The PDK used here is IHP SG13G2 with a modified .lib file: the timing, capacitance and power values were changed, while the .lef, .gds and wire RC files are unchanged. All results below are for the modified .lib, and differ from what the original PDK gives.

### config.mk
export PLATFORM = ihp-sg13g2
export DESIGN_NAME = cmp_lookahead_pipe
export DESIGN_NICKNAME = d
export VERILOG_FILES = /design/src/rtl/cmp_lookahead_pipe.sv
export SDC_FILE = /design/constraint.sdc
export NUM_CORES = 1
export LEC_CHECK = 0
export BUFFER_PORTS_ARGS = -buffer_cell sg13g2_buf_2
export CORE_ASPECT_RATIO = 0.8
export CORE_MARGIN = 20
export CORE_UTILIZATION = 40
export CTS_CLUSTER_DIAMETER = 80
export DETAILED_ROUTE_END_ITERATION = 10
export LIB_FILES = /design/modified/sg13g2_stdcell_typ_1p20V_25C.lib
export PLACE_DENSITY = 0.6
export RECOVER_POWER = 50
export SYNTH_ARGS = -nofsm -noshare
export SYNTH_HDL_FRONTEND = slang
export SYNTH_SLANG_ARGS = --single-unit
### constraint.sdc
create_clock -name clk -period 3.08 [get_ports clk]
set_clock_uncertainty 0.2 [all_clocks]
set_input_delay 0.154 -clock clk [delete_from_list [all_inputs] [get_ports clk]]
set_output_delay 0.154 -clock clk [all_outputs]
set_load 0.02 [all_outputs]
### src/rtl/cmp_lookahead_pipe.sv
// Pipelined magnitude comparator: 4-bit CMP lookahead blocks in a log4 tree,
// one register stage per tree level, global-stall valid/ready handshake.
module cmp_lookahead_pipe #(
    parameter int D_WIDTH   = 16,
    parameter int TAG_WIDTH = 4
) (
    input  logic                 clk,
    input  logic                 rst,
    input  logic                 in_valid,
    output logic                 in_ready,
    input  logic [D_WIDTH-1:0]   in_a,
    input  logic [D_WIDTH-1:0]   in_b,
    input  logic [1:0]           in_mode,
    input  logic [TAG_WIDTH-1:0] in_tag,
    output logic                 out_valid,
    input  logic                 out_ready,
    output logic [2:0]           out_result,
    output logic [TAG_WIDTH-1:0] out_tag
);

    localparam int IW     = D_WIDTH + 1;
    localparam int LEVELS = (IW <= 4) ? 1 : (IW <= 16) ? 2 : (IW <= 64) ? 3 : 4;
    localparam int PW     = 4 ** LEVELS;
    localparam int UW     = (PW - 1) / 3;

    // Bit offset of tree level lvl (1..LEVELS) inside the flat level vectors.
    function automatic int level_offset(input int lvl);
        int ofs;
        ofs = 0;
        for (int k = 1; k < lvl; k++) ofs += PW >> (2 * k);
        return ofs;
    endfunction

    function automatic logic [IW-1:0] prep(input logic [D_WIDTH-1:0] v, input logic [1:0] mode);
        logic [IW-1:0] ext;
        logic [IW-1:0] res;
        ext = {v[D_WIDTH-1], v};
        case (mode)
            2'b01:   res = {~v[D_WIDTH-1], v};
            2'b10:   res = ext[IW-1] ? (~ext + IW'(1)) : ext;
            default: res = {1'b0, v};
        endcase
        return res;
    endfunction

    logic [PW-1:0]        a_pad, b_pad;
    logic [PW-1:0]        p0_next, g0_next, s0_next;
    logic [PW-1:0]        p0_reg, g0_reg, s0_reg;
    logic [UW-1:0]        gu_next, su_next;
    logic [UW-1:0]        gu_reg, su_reg;
    logic                 eq_next, eq_reg;
    logic [LEVELS:0]      valid_reg;
    logic [TAG_WIDTH-1:0] tag_reg [0:LEVELS];
    logic                 stall;

    assign stall    = valid_reg[LEVELS] & ~out_ready;
    assign in_ready = ~stall;

    always_comb begin
        a_pad   = PW'(prep(in_a, in_mode));
        b_pad   = PW'(prep(in_b, in_mode));
        p0_next = a_pad ^ b_pad;
        g0_next = a_pad & ~b_pad;
        s0_next = ~a_pad & b_pad;
    end

    genvar gi, gj;
    generate
        for (gi = 1; gi <= LEVELS; gi++) begin : g_level
            localparam int NB      = PW >> (2 * gi);
            localparam int OUT_OFS = level_offset(gi);
            logic [4*NB-1:0] p_in, g_in, s_in;

            if (gi == 1) begin : g_src_bits
                assign p_in = p0_reg;
                assign g_in = g0_reg;
                assign s_in = s0_reg;
            end else begin : g_src_level
                localparam int IN_OFS = level_offset(gi - 1);
                assign g_in = gu_reg[IN_OFS +: 4*NB];
                assign s_in = su_reg[IN_OFS +: 4*NB];
                assign p_in = g_in ^ s_in;
            end

            for (gj = 0; gj < NB; gj++) begin : g_blk
                logic [3:0] p;
                logic [3:0] cmp;
                assign p   = p_in[4*gj +: 4];
                // One-hot select of the most significant differing bit.
                assign cmp = {p[3], p[2] & ~p[3], p[1] & ~(|p[3:2]), p[0] & ~(|p[3:1])};
                // Level data only moves when a valid transaction occupies the source stage.
                assign gu_next[OUT_OFS+gj] = valid_reg[gi-1] ? |(cmp & g_in[4*gj +: 4]) : gu_reg[OUT_OFS+gj];
                assign su_next[OUT_OFS+gj] = valid_reg[gi-1] ? |(cmp & s_in[4*gj +: 4]) : su_reg[OUT_OFS+gj];
                if (gi == LEVELS) begin : g_root
                    assign eq_next = valid_reg[gi-1] ? ~(|cmp) : eq_reg;
                end
            end
        end
    endgenerate

    always_ff @(posedge clk) begin
        if (rst) begin
            valid_reg <= '0;
            p0_reg    <= '0;
            g0_reg    <= '0;
            s0_reg    <= '0;
            gu_reg    <= '0;
            su_reg    <= '0;
            eq_reg    <= 1'b1;
            for (int k = 0; k <= LEVELS; k++) tag_reg[k] <= '0;
        end else if (!stall) begin
            valid_reg <= {valid_reg[LEVELS-1:0], in_valid};
            if (in_valid) begin
                p0_reg     <= p0_next;
                g0_reg     <= g0_next;
                s0_reg     <= s0_next;
                tag_reg[0] <= in_tag;
            end
            gu_reg <= gu_next;
            su_reg <= su_next;
            eq_reg <= eq_next;
            for (int k = 1; k <= LEVELS; k++) begin
                if (valid_reg[k-1]) tag_reg[k] <= tag_reg[k-1];
            end
        end
    end

    assign out_valid  = valid_reg[LEVELS];
    assign out_result = {eq_reg, gu_reg[UW-1], su_reg[UW-1]};
    assign out_tag    = tag_reg[LEVELS];

endmodule

### ihp-sg13g2_excerpts/config.mk
# Excerpt of ihp-sg13g2/config.mk
# A value set with ?= is a default, which the design's own settings replace.
export DONT_USE_CELLS += \
sg13g2_lgcp_1 \
sg13g2_sighold \
sg13g2_slgcp_1 \
sg13g2_dfrbp_2
export CORE_MARGIN ?= 17.5
export PLACE_DENSITY ?= 0.65
export MIN_ROUTING_LAYER    ?= Metal2
export MAX_ROUTING_LAYER    ?= Metal5
### ihp-sg13g2_excerpts/tech.lef
# Excerpt of ihp-sg13g2/lef/sg13g2_tech.lef
LAYER Metal2
  TYPE ROUTING ;
  DIRECTION VERTICAL ;
  PITCH 0.48 ;
  WIDTH 0.20 ;
END Metal2
LAYER Metal3
  TYPE ROUTING ;
  DIRECTION HORIZONTAL ;
  PITCH 0.42 ;
  WIDTH 0.20 ;
END Metal3
LAYER Metal4
  TYPE ROUTING ;
  DIRECTION VERTICAL ;
  PITCH 0.48 ;
  WIDTH 0.20 ;
END Metal4
LAYER Metal5
  TYPE ROUTING ;
  DIRECTION HORIZONTAL ;
  PITCH 0.42 ;
  WIDTH 0.20 ;
END Metal5
# Excerpt of ihp-sg13g2/lef/sg13g2_stdcell.lef
SITE CoreSite
  CLASS CORE ;
  SIZE 0.48 BY 3.78 ;
END CoreSite
### ihp-sg13g2_excerpts/setRC.tcl
# Excerpt of ihp-sg13g2/setRC.tcl
# Resistance in kohm and capacitance in pF, per um of wire. Final timing uses extracted values instead.
set_layer_rc -layer Metal2 -resistance 2.53519E-03 -capacitance 1.69121E-04
set_layer_rc -layer Metal3 -resistance 1.54329E-03 -capacitance 1.82832E-04
set_layer_rc -layer Metal4 -resistance 6.31424E-04 -capacitance 1.66454E-04
set_layer_rc -layer Metal5 -resistance 6.84051E-04 -capacitance 8.57431E-05
set_wire_rc -signal -resistance 2.07259E-03 -capacitance 1.73072E-04
set_wire_rc -clock -resistance 2.48603E-03 -capacitance 1.44812E-04
### ihp-sg13g2_excerpts/modified/cells.lib
/* modified .lib (not the original values) */
/* Excerpt of the modified library that the flow read. It holds, for a selection of cell families,
   the type with the most instances after synthesis of the first run. Some cells of the worst setup
   path after layout of the first run are included. Some of that path's arcs have their delay table,
   with only the index points near the path's slews and loads. Where several tables fit an arc's
   edges, the slowest sets its delay; tables that set no delay on this path are left out. Further
   tables are examples, with their first few index points only. Everything else is left out. */
/* /design/modified/sg13g2_stdcell_typ_1p20V_25C.lib (modified) */
library (sg13g2_stdcell_typ_1p20V_25C) {
  delay_model : table_lookup;
  capacitive_load_unit (1,pf);
  leakage_power_unit : "1pW";
  time_unit : "1ns";
  voltage_unit : "1V";
  nom_voltage : 1.2;
  power_lut_template (POWER_7x7ds1) {
    variable_1 : input_transition_time;
    variable_2 : total_output_net_capacitance;
  }
  lu_table_template (TIMING_DELAY_7x7ds1) {
    variable_1 : input_net_transition;
    variable_2 : total_output_net_capacitance;
  }
  power_lut_template (passive_POWER_7x1ds1) {
    variable_1 : input_transition_time;
  }
  cell (sg13g2_a22oi_1) {
    area : 10.8486;
    cell_leakage_power : 79.153;
    pin (Y) {
      direction : "output";
      function : "!((A1*A2)+(B1*B2))";
      max_capacitance : 0.3;
      timing () {
        related_pin : "A1";
        timing_sense : negative_unate;
        timing_type : combinational;
        cell_rise (TIMING_DELAY_7x7ds1) {
          index_1 ("0.0186, 0.0966, 0.174");
          index_2 ("0.001, 0.0234, 0.039");
          values ( \
            "0.0362305, 0.124318, 0.184746", \
            "0.0549588, 0.146634, 0.207311", \
            "0.0660958, 0.165208, 0.226429" \
          );
        }
      }
    }
    pin (A1) {
      direction : "input";
      capacitance : 0.002576;
    }
    pin (A2) {
      direction : "input";
      capacitance : 0.00256942;
    }
    pin (B1) {
      direction : "input";
      capacitance : 0.00252143;
    }
    pin (B2) {
      direction : "input";
      capacitance : 0.00250277;
    }
  }
  cell (sg13g2_and2_1) {
    area : 9.072;
    cell_leakage_power : 127.977;
    pin (X) {
      direction : "output";
      function : "(A*B)";
      max_capacitance : 0.3;
      timing () {
        related_pin : "B";
        timing_sense : positive_unate;
        timing_type : combinational;
        cell_rise (TIMING_DELAY_7x7ds1) {
          index_1 ("0.0966, 0.174, 0.3294, 0.6408");
          index_2 ("0.001, 0.0234");
          values ( \
            "0.0946573, 0.159415", \
            "0.11426, 0.180132", \
            "0.142536, 0.210755", \
            "0.181252, 0.256667" \
          );
        }
      }
    }
    pin (A) {
      direction : "input";
      capacitance : 0.00213575;
    }
    pin (B) {
      direction : "input";
      capacitance : 0.00213034;
    }
  }
  cell (sg13g2_buf_1) {
    area : 7.2576;
    pin (X) {
      direction : "output";
      function : "A";
      max_capacitance : 0.3;
      timing () {
        related_pin : "A";
        timing_sense : positive_unate;
        timing_type : combinational;
        cell_fall (TIMING_DELAY_7x7ds1) {
          index_1 ("0.0186, 0.0966");
          index_2 ("0.001, 0.0234");
          values ( \
            "0.0553332, 0.113286", \
            "0.0897554, 0.149243" \
          );
        }
      }
    }
    pin (A) {
      direction : "input";
      capacitance : 0.00248973;
    }
  }
  cell (sg13g2_buf_2) {
    area : 9.072;
    cell_leakage_power : 161.575;
    pin (X) {
      direction : "output";
      function : "A";
      max_capacitance : 0.6;
    }
    pin (A) {
      direction : "input";
      capacitance : 0.00288119;
    }
  }
  cell (sg13g2_dfrbpq_1) {
    area : 48.9888;
    cell_leakage_power : 336.941;
    pin (Q) {
      direction : "output";
      function : "IQ";
      max_capacitance : 0.3;
      timing () {
        related_pin : "CLK";
        timing_sense : non_unate;
        timing_type : rising_edge;
        cell_rise (TIMING_DELAY_7x7ds1) {
          index_1 ("0.0186, 0.0966, 0.174");
          index_2 ("0.001, 0.0234");
          values ( \
            "0.171943, 0.243712", \
            "0.213271, 0.285672", \
            "0.241507, 0.313775" \
          );
        }
      }
    }
    pin (CLK) {
      direction : "input";
      capacitance : 0.00282507;
      internal_power () {
        rise_power (passive_POWER_7x1ds1) {
          index_1 ("0.0186, 0.0966, 0.174");
          values ( \
            "0.00894791, 0.00863501, 0.00865639" \
          );
        }
      }
    }
    pin (D) {
      direction : "input";
      capacitance : 0.00144801;
    }
    pin (RESET_B) {
      direction : "input";
      capacitance : 0.00518839;
    }
    ff (IQ,IQN) {
      clear : "RESET_B'";
      clocked_on : "CLK";
      next_state : "D";
    }
  }
  cell (sg13g2_inv_1) {
    area : 5.4432;
    cell_leakage_power : 42.2121;
    pin (Y) {
      direction : "output";
      function : "!(A)";
      max_capacitance : 0.3;
      timing () {
        related_pin : "A";
        timing_sense : negative_unate;
        timing_type : combinational;
        cell_rise (TIMING_DELAY_7x7ds1) {
          index_1 ("0.0186, 0.0966, 0.174");
          index_2 ("0.001, 0.0234");
          values ( \
            "0.0193308, 0.0798031", \
            "0.0374434, 0.119736", \
            "0.0464917, 0.151368" \
          );
        }
      }
    }
    pin (A) {
      direction : "input";
      capacitance : 0.00235131;
    }
  }
  cell (sg13g2_mux2_1) {
    area : 18.144;
    cell_leakage_power : 162.584;
    pin (X) {
      direction : "output";
      function : "(!S*A0)+(S*A1)";
      max_capacitance : 0.3;
      timing () {
        related_pin : "A0";
        timing_sense : positive_unate;
        timing_type : combinational;
        cell_rise (TIMING_DELAY_7x7ds1) {
          index_1 ("0.0186, 0.0966");
          index_2 ("0.001, 0.0234, 0.039");
          values ( \
            "0.0629876, 0.119291, 0.154682", \
            "0.0913016, 0.14787, 0.183338" \
          );
        }
      }
    }
    pin (A0) {
      direction : "input";
      capacitance : 0.00264152;
    }
    pin (A1) {
      direction : "input";
      capacitance : 0.00274038;
    }
    pin (S) {
      direction : "input";
      capacitance : 0.00479779;
    }
  }
  cell (sg13g2_nand2_1) {
    area : 7.2576;
    cell_leakage_power : 63.3716;
    pin (Y) {
      direction : "output";
      function : "!(A*B)";
      max_capacitance : 0.3;
      timing () {
        related_pin : "B";
        timing_sense : negative_unate;
        timing_type : combinational;
        cell_fall (TIMING_DELAY_7x7ds1) {
          index_1 ("0.0186, 0.0966");
          index_2 ("0.001, 0.0234");
          values ( \
            "0.0266463, 0.097413", \
            "0.0453677, 0.125446" \
          );
        }
      }
      internal_power () {
        related_pin : "B";
        rise_power (POWER_7x7ds1) {
          index_1 ("0.0186, 0.0966, 0.174");
          index_2 ("0.001, 0.0234");
          values ( \
            "0.00136189, 0.00146489", \
            "0.00125538, 0.00136985", \
            "0.0013366, 0.0013268" \
          );
        }
      }
    }
    pin (A) {
      direction : "input";
      capacitance : 0.00253962;
    }
    pin (B) {
      direction : "input";
      capacitance : 0.00262075;
    }
  }
  cell (sg13g2_nor2_1) {
    area : 7.2576;
    cell_leakage_power : 74.6312;
    pin (Y) {
      direction : "output";
      function : "!(A+B)";
      max_capacitance : 0.3;
    }
    pin (A) {
      direction : "input";
      capacitance : 0.00252376;
    }
    pin (B) {
      direction : "input";
      capacitance : 0.00242282;
    }
  }
  cell (sg13g2_nor2b_1) {
    area : 9.072;
    pin (Y) {
      direction : "output";
      function : "!(A+!B_N)";
      max_capacitance : 0.3;
      timing () {
        related_pin : "A";
        timing_sense : negative_unate;
        timing_type : combinational;
        cell_rise (TIMING_DELAY_7x7ds1) {
          index_1 ("0.0186, 0.0966");
          index_2 ("0.001, 0.0234, 0.039");
          values ( \
            "0.0211932, 0.100853, 0.154954", \
            "0.0349525, 0.122016, 0.176186" \
          );
        }
      }
    }
    pin (A) {
      direction : "input";
      capacitance : 0.00242649;
    }
    pin (B_N) {
      direction : "input";
      capacitance : 0.00188072;
    }
  }
  cell (sg13g2_o21ai_1) {
    area : 9.072;
    cell_leakage_power : 67.1192;
    pin (Y) {
      direction : "output";
      function : "!((A1+A2)*B1)";
      max_capacitance : 0.3;
      timing () {
        related_pin : "B1";
        timing_sense : negative_unate;
        timing_type : combinational;
        when : "(!A1 * A2)";
        cell_fall (TIMING_DELAY_7x7ds1) {
          index_1 ("0.0966, 0.174");
          index_2 ("0.001, 0.0234, 0.039");
          values ( \
            "0.0415681, 0.133573, 0.18641", \
            "0.0505088, 0.160913, 0.217334" \
          );
        }
      }
      internal_power () {
        related_pin : "B1";
        rise_power (POWER_7x7ds1) {
          index_1 ("0.0186, 0.0966");
          index_2 ("0.001, 0.0234");
          values ( \
            "0.00157079, 0.00204713", \
            "0.00142854, 0.00182821" \
          );
        }
      }
    }
    pin (A1) {
      direction : "input";
      capacitance : 0.00293325;
    }
    pin (A2) {
      direction : "input";
      capacitance : 0.00290632;
    }
    pin (B1) {
      direction : "input";
      capacitance : 0.00279238;
    }
  }
  cell (sg13g2_or2_1) {
    area : 9.072;
    cell_leakage_power : 54.0006;
    pin (X) {
      direction : "output";
      function : "(A+B)";
      max_capacitance : 0.3;
      timing () {
        related_pin : "A";
        timing_sense : positive_unate;
        timing_type : combinational;
        cell_rise (TIMING_DELAY_7x7ds1) {
          index_1 ("0.0186, 0.0966");
          index_2 ("0.001, 0.0234, 0.039");
          values ( \
            "0.0462207, 0.10032, 0.135935", \
            "0.0766949, 0.131223, 0.166881" \
          );
        }
      }
    }
    pin (A) {
      direction : "input";
      capacitance : 0.00232062;
    }
    pin (B) {
      direction : "input";
      capacitance : 0.00215929;
    }
  }
  cell (sg13g2_tiehi) {
    area : 7.2576;
    cell_leakage_power : 32.517;
    pin (L_HI) {
      direction : "output";
      function : "1";
    }
  }
  cell (sg13g2_xnor2_1) {
    area : 14.5152;
    cell_leakage_power : 136.337;
    pin (Y) {
      direction : "output";
      function : "!(A^B)";
      max_capacitance : 0.3;
      timing () {
        related_pin : "B";
        timing_sense : non_unate;
        timing_type : combinational;
        cell_rise (TIMING_DELAY_7x7ds1) {
          index_1 ("0.0186, 0.0966");
          index_2 ("0.001, 0.0234");
          values ( \
            "0.032998, 0.126147", \
            "0.0528074, 0.151356" \
          );
        }
      }
    }
    pin (A) {
      direction : "input";
      capacitance : 0.00635262;
    }
    pin (B) {
      direction : "input";
      capacitance : 0.00574979;
    }
  }
}
Results with the modified .lib:
### The excerpt's cells in the synthesized netlist of the first run

Instances and area:

| cell type | count | total area (um2) |
|---|---|---|
| nand2_1 | 101 | 733.0 |
| dfrbpq_1 | 88 | 4311.0 |
| o21ai_1 | 64 | 580.6 |
| inv_1 | 32 | 174.2 |
| a22oi_1 | 31 | 336.3 |
| xnor2_1 | 28 | 406.4 |
| buf_2 | 14 | 127.0 |
| nor2_1 | 14 | 101.6 |
| nor2b_1 | 10 | 90.7 |
| buf_1 | 10 | 72.6 |
| and2_1 | 9 | 81.6 |
| mux2_1 | 7 | 127.0 |
| or2_1 | 2 | 18.1 |
| tiehi | 1 | 7.3 |
| other types (21) | 114 | 1300.9 |
| all cells | 525 | 8468.4 |

### Slew, load and delay along the final worst setup path of the first run

With extracted wires. A load is pins plus wire; the timer also models wire resistance, so a delay can differ from the table's value at that load.

| start of the path | value |
|---|---|
| kind | input to register |
| input arrival | 0.1540 ns |

Arcs:

| cell type | arc | transitions | wire delay to the input (ns) | input transition (ns) | load (pF) | cell delay (ns) | arrival at the output (ns) |
|---|---|---|---|---|---|---|---|
| dlygate4sd3_1 | A->X | fall->fall | 0.0000 | 0.0000 | 0.0036 | 0.3756 | 0.5296 |
| buf_1 | A->X | fall->fall | 0.0000 | 0.0405 | 0.0131 | 0.0964 | 0.6260 |
| nor2b_1 | A->Y | fall->rise | 0.0002 | 0.0518 | 0.0368 | 0.1559 | 0.7822 |
| and2_1 | B->X | rise->rise | 0.0008 | 0.1877 | 0.0162 | 0.1616 | 0.9446 |
| buf_1 | A->X | rise->rise | 0.0001 | 0.0730 | 0.0354 | 0.1806 | 1.1252 |
| o21ai_1 | B1->Y | rise->fall | 0.0014 | 0.1575 | 0.0065 | 0.0749 | 1.2015 |
| xnor2_1 | B->Y | fall->rise | 0.0000 | 0.0570 | 0.0143 | 0.0996 | 1.3011 |
| dlygate4sd3_1 | A->X | rise->rise | 0.0000 | 0.1032 | 0.0036 | 0.4173 | 1.7185 |
| nand2_1 | B->Y | rise->fall | 0.0000 | 0.0387 | 0.0076 | 0.0530 | 1.7715 |
| o21ai_1 | A2->Y | fall->rise | 0.0001 | 0.0616 | 0.0059 | 0.0891 | 1.8608 |
| dlygate4sd3_1 | A->X | rise->rise | 0.0001 | 0.0782 | 0.0023 | 0.3997 | 2.2605 |

| end of the path | value |
|---|---|
| data arrival time | 2.2605 ns |
| required time | 3.0757 ns |
| slack | 0.8152 ns |

Results with the modified .lib:
==> results.ini, run 1 <==
[run_status]
run_status=complete, but fails checks
failed_checks=max-fanout violations

[synthesis]
synthesis.area_mm2=0.00847
number_of_warnings_printed_during_yosys_synthesis=1
synth_top_cells_by_area=sg13g2_dfrbpq_1 (51%), sg13g2_nand2_1 (8.7%), sg13g2_o21ai_1 (6.9%), sg13g2_xnor2_1 (4.8%), sg13g2_a22oi_1 (4.0%)
netlist_instances=525
synth_largest_area_cell=sg13g2_dfrbpq_1
synth.distinct_cells=35
syn_avg_cell_area_um2=16.1
synth-seq-cells=88
synth-seq-area-share=0.509
post-synth-top-area-fraction=0.509

[die]
nWellTaps=0
floorplan.initialDensity=0.419
die_width_um=203
die_area_mm2=0.0345
ios=51
fp.coreArea_mm2=0.0202
die_h_um=170
rows=33

[critical_path]
reg2reg_slack_ps=1240
critical-path-slowest-cell=sg13g2_dlygate4sd3_1
kind_of_critical_path=input port to flip-flop
cp_max_fo=7
path_buf_inv=5
end_kind=flip-flop
start_kind=input port
timing.critical_path.max_delay_family=buffers and inverters
cp_common_cell=sg13g2_dlygate4sd3_1
crit_path_max_incr_delay_ps=420
arrival_ps=2260
cp.required_ps=3080
critical_path.cell_chain=dlygate4sd3_1 > buf_1 > nor2b_1 > and2_1 > buf_1 > o21ai_1 > xnor2_1 > dlygate4sd3_1 > nand2_1 > o21ai_1 > dlygate4sd3_1

[cts]
post-cts-setup-buffer-count=0
cts_hold_buf=78
tritoncts.num_buffers=17
clkSlewWorstSetupHoldPaths_ps=30
cts_buffer_depth=2
clock_tree.root_cell=sg13g2_buf_8
htree_levels=4
clock_tree_from_tritoncts=built
clock_sink_count=88
ctsResizeCount=0
worstSkewPairLatency_ps=320

[cells_and_area]
area_growth_syn_to_layout_pct=35.5
layout_common_cells=sg13g2_nand2_1 (101), sg13g2_dfrbpq_1 (88), sg13g2_tiehi (88)
layout.filler_cells=1105
final_layout_size_suffix_gt1_frac=0.0979
final_nets=792
number_of_diodes=0
layout_commonest_cell=sg13g2_nand2_1
finalNonFillerCells=756

[routing]
first_iter_violations=131
drt_drc_violations_left=0
num_vias=4067
wl_per_cell_um=22.4
route.final.wire_length_um=17000
detailedRoute.firstPassIterationCount=4
vias_per_cell=5.38
ant_nets=0

[sta]
fin_crit_ps=2260
drv_slew=0
final_hold_viol_count=0
max_clock_freq_mhz=442
grt_setup_unrepaired=no
pins_over_their_fanout_limit=1
final_min_period_over_clock_period=0.735
finalSetupTns_ps=0
worst_slew_margin_rel=0.911
timing.final.setup_violations=0
max_slew.worst_pin.slew_ps=222

[placement]
portBuffers=50
dp_cells=653
place_hpwl_um=12500
gp_congestion=0.518

[global_route]
grt_antenna_before_repair=0
gr-usage-all-layers=0.0679
grt_remaining_overflow=0
grt_util_metal3=0.112
grt_pass1_vias=4301
grt_use_metal4=0
use_metal2=0.166
grt_first_pass_wirelength_um=27000
grt_max_degree=17
top_usage_layer=Metal2

[run]
drv_cap=0

[worst_hold_path]
hold_path.class=flip-flop to flip-flop

[power]
worst_ir_drop_vdd_mv=6.70
power_leakage_nw=380
p_per_area_mw_per_mm2=219
power_total_w=0.00251

cell type report:
cell class                 instances  area (um2)  area share
clock buffer                      25         822      0.0716
multi-input combinational        373        3660       0.319
tie                               88         639      0.0556
sequential                        88        4310       0.376
timing repair buffer             149        1860       0.162
inverter                          33         185      0.0161
path summary, 6_finish.rpt:
| path | depth (start not counted) | startpoint | to |
|---|---|---|---|
| setup reg to reg | 8 | valid_reg[3]$_SDFFE_PP0N_ | g0_reg[5]$_SDFFE_PP0P_ |
| hold / removal | 2 | g0_reg[14]$_SDFFE_PP0P_ | g0_reg[14]$_SDFFE_PP0P_ |
| setup / recovery | 11 | in_mode[0] | g0_reg[10]$_SDFFE_PP0P_ |
| hold reg to reg | 2 | g0_reg[14]$_SDFFE_PP0P_ | g0_reg[14]$_SDFFE_PP0P_ |
report_power, final:
group | internal, W | switching (W)
clock | 0.000589 | 0.000372
sequential | 0.00130 | 0.0000195
combinational | 0.000111 | 0.000120
total | 0.00200 | 0.000512
synthesized netlist by cell type:
cell	number
sg13g2_or2_1	2
sg13g2_a21oi_1	24
sg13g2_a22oi_1	31
sg13g2_and3_1	1
sg13g2_inv_1	32
sg13g2_nor3_1	9
sg13g2_nor2_1	14
sg13g2_nor4_1	4
sg13g2_inv_4	1
sg13g2_a21o_1	6
sg13g2_nand4_1	2
sg13g2_nand2_1	101
sg13g2_nand2b_1	20
sg13g2_and2_1	9
sg13g2_mux2_1	7
sg13g2_buf_8	1
sg13g2_or4_1	1
sg13g2_nand2_2	1
sg13g2_nor2b_1	10
sg13g2_or3_1	1
sg13g2_buf_2	14
sg13g2_buf_4	5
sg13g2_a21oi_2	3
sg13g2_buf_1	10
sg13g2_nand3_1	9
sg13g2_nor2b_2	1
sg13g2_xor2_1	15
sg13g2_o21ai_1	64
sg13g2_tiehi	1
sg13g2_dfrbpq_1	88
sg13g2_xnor2_1	28
sg13g2_nand3b_1	3
sg13g2_nor4_2	4
sg13g2_a221oi_1	2
sg13g2_nor2_2	1
routing by layer:
metal | vias to the layer above | share of wire | wire length, um
Metal4 | 2 | 0.018 | 312
Metal5 | - | 0.000059 | 1
Metal3 | 56 | 0.45 | 7620
Metal1 | 2194 | - | -
Metal2 | 1815 | 0.53 | 9030
cells by family after synthesis:
kind of cell / share of synthesized area
and+or+nand+nor: 0.193
AOI/OAI and AO/OA: 0.152
DFF: 0.509
buffers and inverters: 0.0568
xor gates and xnor gates: 0.0737
muxes: 0.0150
other: 0.000857
tightest hold or removal path: stages, from the launching register on:
cell	delay (ps)
sg13g2_dfrbpq_1	190
sg13g2_nand2_1	30
sg13g2_nand2_1	30
metrics by stage:
stage	utilization	cell area, um2	hold slack (ps)	worst slack, ps
6_report	0.567	11500	77.3	815
5_1_grt	0.567	11500	91.7	731
4_1_cts	0.569	11500	75.6	894
3_5_place_dp	0.465	9410	72.4	1610
3_3_place_gp	0.465	9410	68.0	1680
2_1_floorplan	-	9100	38.8	1930
Note: power is estimated with default switching activity, not from simulation.
==> run 2, diff against run 1 <==
- clock period: 3.08 -> 2.3 ns (I/O delays scaled with it)
Results with the modified .lib:
==> results.ini, run 2 (same netlist as run 1, synthesis figures left out) <==
[worst_hold_path]
hold_path.class=flip-flop to flip-flop

[cells_and_area]
area_growth_syn_to_layout_pct=36.3
final_layout_size_suffix_gt1_frac=0.0972  ; -0.000643
post-route-cell-area_mm2=0.0115  ; +0.55%
layout_commonest_cell=sg13g2_nand2_1
final_nets=797  ; +0.63%
layout.filler_cells=1073  ; -2.9%
number_of_diodes=0  ; unchanged
layout_common_cells=sg13g2_nand2_1 (101), sg13g2_dfrbpq_1 (88), sg13g2_tiehi (88)

[run_status]
run_status=complete, but fails checks
failed_checks=max-fanout violations

[die]
die_width_um=203  ; unchanged
floorplan.initialDensity=0.419  ; unchanged
rows=33  ; unchanged
ios=51  ; unchanged
nWellTaps=0  ; unchanged
die_h_um=170  ; unchanged
die_area_mm2=0.0345  ; unchanged
fp.coreArea_mm2=0.0202  ; unchanged

[routing]
detailedRoute.firstPassIterationCount=4  ; unchanged
first_iter_violations=191  ; +46%
drt_drc_violations_left=0  ; unchanged
route.final.wire_length_um=16200  ; -4.2%
vias_per_cell=5.32  ; -1.0%
ant_nets=0  ; unchanged
wl_per_cell_um=21.3  ; -4.9%
num_vias=4051  ; -0.39%

[sta]
drv_slew=0  ; unchanged
max_slew.worst_pin.slew_ps=213  ; -8.83 ps
fin_crit_ps=2090
worst_slew_margin_rel=0.915  ; +0.00352
final_hold_viol_count=0  ; unchanged
grt_setup_unrepaired=no
timing.final.setup_violations=0  ; unchanged
max_clock_freq_mhz=478
finalSetupTns_ps=0  ; unchanged
final_min_period_over_clock_period=0.911
pins_over_their_fanout_limit=1  ; unchanged

[cts]
tritoncts.num_buffers=17  ; unchanged
ctsResizeCount=0  ; unchanged
clock_tree.root_cell=sg13g2_buf_8
htree_levels=4  ; unchanged
clock_sink_count=88  ; unchanged
clock_tree_from_tritoncts=built
post-cts-setup-buffer-count=0  ; unchanged
clkSlewWorstSetupHoldPaths_ps=30  ; about the same
cts_hold_buf=81  ; +3.8%
worstSkewPairLatency_ps=330  ; about the same
cts_buffer_depth=2  ; unchanged

[critical_path]
start_kind=input port
arrival_ps=2090  ; -170 ps
kind_of_critical_path=input port to flip-flop
cp.required_ps=2300  ; -780 ps
end_kind=flip-flop
cp_max_fo=7  ; unchanged

[placement]
place_hpwl_um=12100  ; -2.9%
placement.cell_area_mm2=0.00943  ; +0.15%
gp_congestion=0.516  ; -0.31%
portBuffers=50  ; unchanged

[global_route]
grt_remaining_overflow=0  ; unchanged
grt_max_degree=17  ; unchanged
grt_pass1_vias=4298  ; -0.070%
grt_first_pass_wirelength_um=26300  ; -2.5%
gr-usage-all-layers=0.0656  ; -0.00232
grt_antenna_before_repair=0  ; unchanged

[power]
worst_ir_drop_vdd_mv=5.32  ; -21%
p_per_area_mw_per_mm2=291  ; +33%
power_leakage_nw=383  ; +0.81%

[run]
drv_cap=0  ; unchanged

## run 2: cell types whose count changed in the layout (fill, tap and decap cells not counted)
cell / delta
sg13g2_buf_1: +2
sg13g2_nor2b_2: +1
sg13g2_nor2_2: -1
sg13g2_nor2_1: +1
sg13g2_nor2b_1: -1
sg13g2_dlygate4sd3_1: +3
## run 2: critical path, stage by stage
cell and delay (ps):
sg13g2_dlygate4sd3_1 370, sg13g2_buf_2 80, sg13g2_nor2b_2 110, sg13g2_and2_1 140
sg13g2_buf_1 180, sg13g2_nand2_1 70, sg13g2_xor2_1 90, sg13g2_dlygate4sd3_1 440
sg13g2_nand2_1 50, sg13g2_o21ai_1 70, sg13g2_dlygate4sd3_1 390
## run 2: cell type report
class	count	area [um2]	area share
multi-input cells	373	3660	0.317
clock buffers	25	822	0.0712
flip-flops and latches	88	4310	0.373
tie cells	88	639	0.0553
repair buffers	154	1930	0.167
inverters	33	185	0.0160
## run 2: path summary, 6_finish.rpt
path	cells past startpoint	slack [ps]	startpoint	end
worst min-delay path	2	80	g0_reg[6]$_SDFFE_PP0P_	g0_reg[6]$_SDFFE_PP0P_
worst max register to register	7	420	valid_reg[3]$_SDFFE_PP0N_	g_level[1].p_in[16]$_SDFFE_PP0P_
worst min register to register	2	80	g0_reg[6]$_SDFFE_PP0P_	g0_reg[6]$_SDFFE_PP0P_
worst max-delay path	11	210	in_mode[1]	g_level[1].s_in[8]$_SDFFE_PP0P_
## run 2: routing by layer
metal,vias up,GRT usage,routed length [um]
Metal2,1785,0.163,8690
Metal1,2204,-,-
Metal4,0,0.00209,375
Metal5,-,0,0
Metal3,62,0.105,7180
## run 2: per-stage QoR
| step | total power, W | setup slack [ps] | util | cells | hold WS, ps |
|---|---|---|---|---|---|
| after floorplan | 0.00194 | 1150 | - | 612 | -0.234 |
| after global placement | 0.00201 | 858 | 0.466 | 655 | 63.3 |
| after detailed placement | 0.00202 | 815 | 0.466 | 655 | 64.9 |
| after CTS | 0.00338 | 253 | 0.572 | 761 | 83.2 |
| after global routing | 0.00348 | 131 | 0.570 | 761 | 91.1 |
| final | 0.00336 | 206 | 0.570 | 761 | 78.1 |
## run 2: power breakdown
part | switching [W] | internal [W]
logic | 0.000157 | 0.000149
registers | 0.0000266 | 0.00174
clock network | 0.000501 | 0.000789
total | 0.000684 | 0.00268
==> run 3, diff against run 2 <==
- CORE_UTILIZATION: 40 -> 54
- PLACE_DENSITY: 0.6 -> 0.77
Results with the modified .lib:
==> results.ini, run 3 (same netlist as run 1, synthesis figures left out) <==
[cells_and_area]
multi_input_area_mm2=0.00367  ; about the same
utilization=0.784  ; +0.214
final_layout_size_suffix_gt1_frac=0.0982  ; +0.000927
number_of_diodes=0  ; unchanged
area_growth_syn_to_layout_pct=36.9
layout.filler_cells=582  ; -46%
register_area_mm2=0.00431  ; unchanged
final_nets=800  ; +0.38%
layout_commonest_cell=sg13g2_nand2_1
layout_common_cells=sg13g2_nand2_1 (101), sg13g2_dfrbpq_1 (88), sg13g2_tiehi (88)

[critical_path]
reg2reg_slack_ps=190  ; -230 ps
critical_path.reg2reg.startpoint=valid_reg[3]$_SDFFE_PP0N_
cp_common_cell=sg13g2_dlygate4sd3_1
crit_path_start=out_ready
cp-endpoint=g_level[1].p_in[16]$_SDFFE_PP0P_
timing.critical_path.max_delay_family=buffers and inverters
regToRegEndpoint=g_level[1].p_in[16]$_SDFFE_PP0P_
cp.required_ps=2290  ; about the same
path_buf_inv=5  ; unchanged
start_kind=input port
worstSetupPathDepth=10  ; -1
crit_path_max_incr_delay_ps=450  ; about the same
critical_path.cell_chain=dlygate4sd3_1 > buf_1 > nor2b_1 > nor2_2 > and2_1 > buf_1 > nand3b_1 > dlygate4sd3_1 > o21ai_1 > dlygate4sd3_1
end_kind=flip-flop
arrival_ps=2120  ; +30 ps
critical-path-slowest-cell=sg13g2_dlygate4sd3_1
r2r.worst_path.cells=8  ; +1
cp_max_fo=8  ; +1
kind_of_critical_path=input port to flip-flop

[placement]
gp_congestion=0.512  ; -0.83%
place_hpwl_um=12000  ; -0.47%
portBuffers=50  ; unchanged

[routing]
wl_per_cell_um=22.7  ; +6.6%
first_iter_violations=191  ; unchanged
detailedRoute.firstPassIterationCount=4  ; unchanged
drt_drc_violations_left=0  ; unchanged
vias_per_cell=5.57  ; +4.6%
num_vias=4255  ; +5.0%
ant_nets=0  ; unchanged
route.final.wire_length_um=17400  ; +7.0%

[die]
fp.coreArea_mm2=0.0148  ; -27%
nWellTaps=0  ; unchanged
die_h_um=152  ; -11%
die_area_mm2=0.0274  ; -21%
die_width_um=180  ; -11%
rows=28  ; -15%
ios=51  ; unchanged
floorplan.initialDensity=0.573  ; +0.154

[global_route]
grt_pass1_vias=4424  ; +2.9%
gr-usage-all-layers=0.0862  ; +0.0207
grt_max_degree=17  ; unchanged
grt_antenna_before_repair=0  ; unchanged
grt_remaining_overflow=0  ; unchanged
grt_first_pass_wirelength_um=27800  ; +5.7%

[cts]
cts_hold_buf=84  ; +3.7%
post-cts-setup-buffer-count=0  ; unchanged
cts_buffer_depth=2  ; unchanged
clock_tree_from_tritoncts=built
ctsResizeCount=0  ; unchanged
tritoncts.num_buffers=17  ; unchanged
worstSkewPairLatency_ps=320  ; about the same
clock_tree.root_cell=sg13g2_buf_8
clock_sink_count=88  ; unchanged
clkSlewWorstSetupHoldPaths_ps=30  ; about the same
htree_levels=4  ; unchanged

[run]
drv_cap=0  ; unchanged

[sta]
max_clock_freq_mhz=470  ; -1.5%
grt_setup_unrepaired=no
finalSetupTns_ps=0  ; unchanged
whs_ps=81.6  ; +3.44 ps
drv_slew=0  ; unchanged
final_hold_viol_count=0  ; unchanged
fin_crit_ps=2130  ; +32.3 ps
max_slew.worst_pin.slew_ps=244  ; +31.2 ps
timing.final.setup_violations=0  ; unchanged
final_min_period_over_clock_period=0.925  ; +0.0140
pins_over_their_fanout_limit=1  ; unchanged
worst_slew_margin_rel=0.903  ; -0.0124

[run_status]
failed_checks=max-fanout violations
run_status=complete, but fails checks

[worst_hold_path]
hold_path.class=flip-flop to flip-flop

[power]
power_leakage_nw=198  ; -48%
power_total_w=0.00339  ; +0.61%
p_per_area_mw_per_mm2=292  ; +0.15%
worst_ir_drop_vdd_mv=2.00  ; -62%

[run 3: cell types whose count changed in the layout (fill, tap and decap cells not counted)]
cell / before / now
sg13g2_nor2_2: 0 / 1
sg13g2_dlygate4sd3_1: 81 / 84
sg13g2_nor2_1: 15 / 14
[run 3: power breakdown]
group / switching (W) / internal [W] / total (W)
clock: 0.000507 / 0.000788 / 0.00130
sequential: 0.0000281 / 0.00174 / 0.00177
combinational: 0.000165 / 0.000154 / 0.000319
[run 3: cell type report]
class	count	area share
inverters	33	0.0160
multi-input cells	373	0.316
flip-flops and latches	88	0.372
repair buffers	157	0.170
tie cells	88	0.0551
clock buffers	25	0.0709
[run 3: routing by layer]
metal | vias up | track usage | wire [um] | part of all wire
Metal4 | 0 | 0.00180 | 434 | 0.025
Metal3 | 88 | 0.131 | 7430 | 0.43
Metal2 | 1956 | 0.223 | 9520 | 0.55
Metal1 | 2211 | - | - | -
Metal5 | - | 0 | 0 | 0
[run 3: through the flow]
step                      instance area, um2  cells  setup WS, ps
after CTS                              11600    764           230
final                                  11600    764           174
after global placement                  9430    655           921
after detailed placement                9430    655           880
after global routing                   11600    764          80.4
after floorplan                         9100    612          1150
[run 3: worst min-delay path by stage]
| stage | start | to | slack [ps] | cells past startpoint |
|---|---|---|---|---|
| after floorplan | in_valid | valid_reg[0]$_SDFFE_PP0N_ | -0.2 | 2 |
| after global placement | g0_reg[7]$_SDFFE_PP0P_ | g0_reg[7]$_SDFFE_PP0P_ | 70 | 2 |
| after detailed placement | g0_reg[7]$_SDFFE_PP0P_ | g0_reg[7]$_SDFFE_PP0P_ | 70 | 2 |
| after CTS | g0_reg[7]$_SDFFE_PP0P_ | g0_reg[7]$_SDFFE_PP0P_ | 80 | 2 |
| after global routing | g0_reg[7]$_SDFFE_PP0P_ | g0_reg[7]$_SDFFE_PP0P_ | 90 | 2 |
| final | g0_reg[7]$_SDFFE_PP0P_ | g0_reg[7]$_SDFFE_PP0P_ | 80 | 2 |
[run 3: worst register-to-register path: stages, from the launching register on]
cell,delay [ps]
sg13g2_dfrbpq_1,190
sg13g2_nor2b_1,80
sg13g2_nor2_2,60
sg13g2_and2_1,180
sg13g2_buf_1,230
sg13g2_nand3b_1,100
sg13g2_dlygate4sd3_1,450
sg13g2_o21ai_1,80
sg13g2_dlygate4sd3_1,390
